$ cat src/rtl/gb_fs_if.sv
// gb_fs_if: enable/div_bit inputs, tick strobes and step index of the frame sequencer.
// Optional GB_FS_DEBUG_TICK_EN adds a dbg_tick input.
interface gb_fs_if;
    logic       enable;
    logic       div_bit;
    logic       clk_length;
    logic       clk_sweep;
    logic       clk_vol_env;
    logic [2:0] step;
`ifdef GB_FS_DEBUG_TICK_EN
    logic       dbg_tick;
    modport master (output enable, div_bit, dbg_tick, input clk_length, clk_sweep, clk_vol_env, step);
    modport slave  (input enable, div_bit, dbg_tick, output clk_length, clk_sweep, clk_vol_env, step);
`else
    modport master (output enable, div_bit, input clk_length, clk_sweep, clk_vol_env, step);
    modport slave  (input enable, div_bit, output clk_length, clk_sweep, clk_vol_env, step);
`endif
endinterface

$ cat src/rtl/gb_frame_sequencer.sv
// gb_frame_sequencer: 512 Hz APU frame sequencer issuing length/sweep/envelope tick strobes.
// Optional GB_FS_DEBUG_TICK_EN lets dbg_tick force an extra step event.
module gb_frame_sequencer #(
    parameter bit EXT_DIV  = 1'b1,
    parameter int PRESCALE = 8192
) (
    input logic   clk,
    input logic   rst_n,
    gb_fs_if.slave fs
);
    localparam int PW = $clog2(PRESCALE);
    logic          div_bit_q;
    logic [PW-1:0] presc;
    logic          presc_end;
    logic          nat_evt;
    logic          evt;
    assign presc_end = presc == PW'(PRESCALE - 1);
    assign nat_evt   = EXT_DIV ? (div_bit_q && !fs.div_bit) : presc_end;
`ifdef GB_FS_DEBUG_TICK_EN
    assign evt = fs.enable && (nat_evt || fs.dbg_tick);
`else
    assign evt = fs.enable && nat_evt;
`endif
    // evt is already gated by enable, so disabling also silences the strobes
    always_ff @(posedge clk or negedge rst_n) begin
        if (!rst_n) begin
            div_bit_q      <= 1'b0;
            presc          <= '0;
            fs.step        <= 3'd0;
            fs.clk_length  <= 1'b0;
            fs.clk_sweep   <= 1'b0;
            fs.clk_vol_env <= 1'b0;
        end else begin
            div_bit_q      <= fs.div_bit;
            presc          <= (!fs.enable || presc_end) ? '0 : presc + 1'b1;
            fs.step        <= !fs.enable ? 3'd0 : fs.step + 3'(evt);
            fs.clk_length  <= evt && !fs.step[0];
            fs.clk_sweep   <= evt && fs.step[1:0] == 2'b10;
            fs.clk_vol_env <= evt && fs.step == 3'd7;
        end
    end
endmodule

$ cat src/flat_wrapper.sv
// flat-port wrapper written by rule: the top's interface ports become plain ports
module gb_frame_sequencer_flat 
#(
    parameter bit EXT_DIV  = 1'b1,
    parameter int PRESCALE = 8192
)
  (clk, rst_n, fs_enable, fs_div_bit, fs_clk_length, fs_clk_sweep, fs_clk_vol_env, fs_step);
  gb_fs_if fs_i ();
  input logic clk;
  input logic rst_n;
  input wire logic [$bits(fs_i.enable)-1:0] fs_enable;
  input wire logic [$bits(fs_i.div_bit)-1:0] fs_div_bit;
  output wire logic [$bits(fs_i.clk_length)-1:0] fs_clk_length;
  output wire logic [$bits(fs_i.clk_sweep)-1:0] fs_clk_sweep;
  output wire logic [$bits(fs_i.clk_vol_env)-1:0] fs_clk_vol_env;
  output wire logic [$bits(fs_i.step)-1:0] fs_step;
  assign fs_i.enable = fs_enable;
  assign fs_i.div_bit = fs_div_bit;
  assign fs_clk_length = fs_i.clk_length;
  assign fs_clk_sweep = fs_i.clk_sweep;
  assign fs_clk_vol_env = fs_i.clk_vol_env;
  assign fs_step = fs_i.step;
  gb_frame_sequencer #(.EXT_DIV(EXT_DIV), .PRESCALE(PRESCALE)) u_core (.clk(clk), .rst_n(rst_n), .fs(fs_i));
endmodule
$ cat config.mk
export PLATFORM = asap7
export DESIGN_NAME = gb_frame_sequencer_flat
export DESIGN_NICKNAME = d
export VERILOG_FILES = /design/src/rtl/gb_fs_if.sv /design/src/rtl/gb_frame_sequencer.sv /design/src/flat_wrapper.sv
export SDC_FILE = /design/constraint.sdc
export NUM_CORES = 1
export LEC_CHECK = 0
export CORE_AREA = 1 1 5.1 5.3
export CORNER = BC
export DETAILED_ROUTE_END_ITERATION = 8
export DIE_AREA = 0 0 6.1 6.3
export DONT_BUFFER_PORTS = 1
export GPL_TIMING_DRIVEN = 0
export PLACE_DENSITY_LB_ADDON = 0.3
export SLEW_MARGIN = 10
export SYNTH_ARGS = -nofsm -noshare
export SYNTH_HDL_FRONTEND = slang
export SYNTH_SLANG_ARGS = --single-unit
$ cat constraint.sdc
# times in ps, capacitances in fF
create_clock -name clk -period 130 [get_ports clk]
set_clock_uncertainty 5 [all_clocks]
set_input_delay 26 -clock clk [delete_from_list [all_inputs] [get_ports clk]]
set_output_delay 26 -clock clk [all_outputs]
set_load 1 [all_outputs]
# Word-level counts from Yosys, hierarchy flattened
# Cells that the tools add are included.
[word_totals]
register_bits = 7
in_bits = 4
out_inout_bits = 6
elab_cells = 16
[classes]
addsub = 1
n_eq_ne = 2
mux = 1
reduce_logical = 7
[op_table]
columns = ["operator", "count"]
rows = [
  ["1-bit logical AND", 5],
  ["3-bit by 1-bit adder with 3-bit output", 1],
  ["3-bit equality test, second input constant", 1],
  ["3-bit two-way mux", 1],
  ["2-bit equality test, second input constant", 1],
  ["1-bit zero test", 2],
]

# Logic depth before layout (Yosys ltp)
[logic_depth]
ltp_word = 5
ltp_mapped = 3
mapped_depth_nobuf = 3

# Worst setup path after synthesis
# No wires, ideal clock.
[synth_path]
kind = "register to register"
start = "register u_core.fs.step[0] (netlist name)"
end = "register u_core.fs.clk_vol_env (netlist name)"
setup_ps = 14.6
arrival_time_ps = 110.7
required_ps = 110.4
path_slack_ps = -0.3
path_stages_with_launch = 4
path_buffers = 0
synth_period_minus_slack_ps = 130.3
path_cell_list = "DFFASRHQNx1 > OR4x2 > OR3x1 > INVx2"
[synth_between]
elab_chain_cells = 2
[synth_lines]
columns = ["item", "line_no", "rtl"]
rows = [
  ["3-bit equality test", "gb_frame_sequencer.sv:39", "fs.clk_vol_env <= evt && fs.step == 3'd7;"],
  ["1-bit logical AND", "gb_frame_sequencer.sv:39", ""],
]
# No other way between the ends.

# Worst setup path in the final report
[layout_path]
start = "register u_core.fs.step[0] (netlist name)"
end = "register u_core.fs.clk_vol_env (netlist name)"
[layout_between]
elab_chain_cells = 2
[layout_lines]
columns = ["item", "line_no"]
rows = [
  ["3-bit equality test", "gb_frame_sequencer.sv:39"],
  ["1-bit logical AND", "gb_frame_sequencer.sv:39"],
]
# No other way between the ends.

==> impl_metrics.yaml <==
run_status:
  status: "complete, but fails checks"
  violations: "negative hold slack, negative setup slack"
clock_network:
  htree_levels: 1
  cts_buffers: 3
  cts.repair.resized: 0
  cts-root-buf: "BUFx2"
  insertion_delay_ps: 27
  clock-sinks: 7
  cts_tree: "built"
  cts_setup_buffers: 0
  cts.clk_slew.worst_paths_ps: 11
  cts_buffer_depth: 2
synthesis:
  synth_warnings: 1
  synth_cell_types: 14
  synth_top_cell_by_area: "DFFASRHQNx1"
  yosys-top-cells-count: "DFFASRHQNx1 (7), INVx1 (7), AND3x1 (3)"
  syn_area_per_cell_um2: 0.1546
  synth_area_leaders: "DFFASRHQNx1 (61%), INVx1 (7.1%), AND3x1 (6.1%), XNOR2x1 (4.0%), AND2x4 (3.4%)"
  synth_flop_cell: "DFFASRHQNx1"
  synth_seq_cells: 7
  yosysSeqAreaShare_pct: 61.28
  synth_top_cell_area_share_pct: 61.28
  synth_cells: 28
  async_flop_share_pct: 100.0
  synth_area_um2: 4.330
die:
  chipWidth_um: 6.100
  initial_core_util_pct: 26.40
  rows: 15
  pin_count: 10
  die_h_um: 6.300
  dieArea_um2: 38.43
  core-area_um2: 16.40
worst_setup_path:
  max_stage_delay_ps: 49
  crit_type: "flop to flop"
  cp-start-kind: "flop"
  path_buf_inv: 1
  cp_slowest_cell: "DFFASRHQNx1"
  cp_max_fo: 4
  arrival_ps: 146
  critPathTopFamily: "simple AND/OR/NAND/NOR gates"
  path_cells: "OR4x2 -> OR3x1 -> INVx2"
  crit_required_ps: 139
  critPathCaptureType: "flop"
  r2r_slack_ps: -7
route:
  vias_per_cell: 3.616
  drt_iter0_markers: 0
  antenna_left: 0
  drc: 0
  drt_pass1_iterations: 1
  vias: 264
  avgRoutedWirePerCell_um: 0.9589
  wl_um: 70
timing:
  hold_slack_ps: -0.1455
  hold_violations: 1
  tightest_slew_ps: 28.67
  post-route-period-util_pct: 105.5
  fmax_mhz: 7295
  slew_headroom_pct: 91.04
  tns_ps: -12.57
  finalMaxSlewViolations: 0
  rsz0062_at_grt: "true"
  setup_viol_count_final: 3
  worst_slack_ps: -7.087
  period_needed_ps: 137.1
finish:
  stdcell_count: 73
  seq_area_um2: 2.654
  fill_cells: 82
  final_util_pct: 37.33
  nets: 48
  diodes: 0
  area_delta_synth_final_pct: 41.42
  layout-drive-gt1-share_pct: 34.88
  multiInputGateArea_um2: 1.268
global_route:
  grt_first_pass_wirelength_um: 118
  grt_util_all_layers_pct: 2.583
  grt_pass1_vias: 292
  grt_overflow: 0
  grt_max_degree: 8
placement:
  portBuffers: 0
  gp_congestion: 0.4573
  dp_hpwl_um: 56.80
  place_inst: 64
power_and_ir_drop:
  power.internal_mw: 0.09937
  p_leak_nw: 2.401
  max-vdd-ir-drop_v: 0.003899
  power.switching_mw: 0.04005
  power.share.switching_pct: 28.73
  power_frac_seq_pct: 39.2
  cellPowerDensity_nw_per_um2: 22770
  p_comb_share_pct: 10.1
  clkPwrFrac_pct: 50.7
run:
  maxCapViolCount: 0
hold_path:
  min_path_type: "input port to asynchronous set/reset pin"
## placed cells by master (no fill, tap or decap), types with 3 or more instances in the layout
cell and count:
BUFx2 9, INVx1 7, DFFASRHQNx1 7, TIEHIx1 7
AND3x1 3
## cell families (layout without fill, tap and decap cells)
group	after synthesis	count (layout)	synth area share, %
XOR/XNOR	1	1	4.040
buffers and inverters	8	17	8.418
AND/OR/NAND/NOR	11	11	25.25
flip-flops	7	7	61.28
other	1	7	1.010
## power groups by stage
stage                     registers [mW]  clock network [mW]  logic, mW
final                             0.0547              0.0707     0.0141
after global routing              0.0547              0.0746     0.0150
after CTS                         0.0547              0.0713     0.0141
after detailed placement          0.0557                   0    0.00872
after global placement            0.0556                   0    0.00860
after floorplan                   0.0554                   0    0.00817
## flip-flops by register name, indices dropped and copies added, names as in the netlist
register and count:
u_core.div_bit_q 1, u_core.fs.clk_length 1, u_core.fs.clk_sweep 1, u_core.fs.clk_vol_env 1
u_core.fs.step 3
## stage by stage
step / power, mW / worst slack [ps] / cell area [um2]
6_report: 0.1394 / -7.087 / 6.124
3_5_place_dp: 0.06446 / -4.533 / 5.468
5_1_grt: 0.1443 / -8.890 / 6.124
4_1_cts: 0.1401 / -7.078 / 6.124
3_3_place_gp: 0.06425 / -3.086 / 5.468
2_1_floorplan: 0.06360 / -0.1758 / 4.593
## repair_timing
| action | 4_1_cts | 5_1_grt |
|---|---|---|
| hold buffers | 5 | 0 |
| endpoints found under the hold margin | 12 | 0 |
| endpoints found under the setup margin | 3 | 3 |
| gates cloned | 0 | 0 |
| pin swaps | 1 | 1 |
## final timing paths
kind                                    from                    end  depth (start not counted)
max                        u_core.fs.step[0]  u_core.fs.clk_vol_env                          3
min                                    rst_n       u_core.div_bit_q                          2
max reg2reg                u_core.fs.step[0]  u_core.fs.clk_vol_env                          3
min reg2reg                u_core.fs.step[2]  u_core.fs.clk_vol_env                          2
max in group asynchronous              rst_n  u_core.fs.clk_vol_env                          2
min in group clk                   fs_enable  u_core.fs.clk_vol_env                          3
## final cells by class
cell class,instances,area share [%]
flip-flops and latches,7,43.33
tie cells,7,5.000
repair buffers,5,5.952
clock buffers,4,4.762
multi-input cells,12,20.71
inverters,8,5.952
well taps,30,14.29
## routing by layer
layer / up-vias / GRT usage, % / routed length (um)
M1: 102 / - / -
M2: 141 / 3.727 / 22
M3: 14 / 5.045 / 34
M4: 7 / 0.8028 / 5
M5: 0 / 3.156 / 8
M6: 0 / 0 / 0
M7: - / 0 / 0
Note: power is estimated with default switching activity, not from simulation.
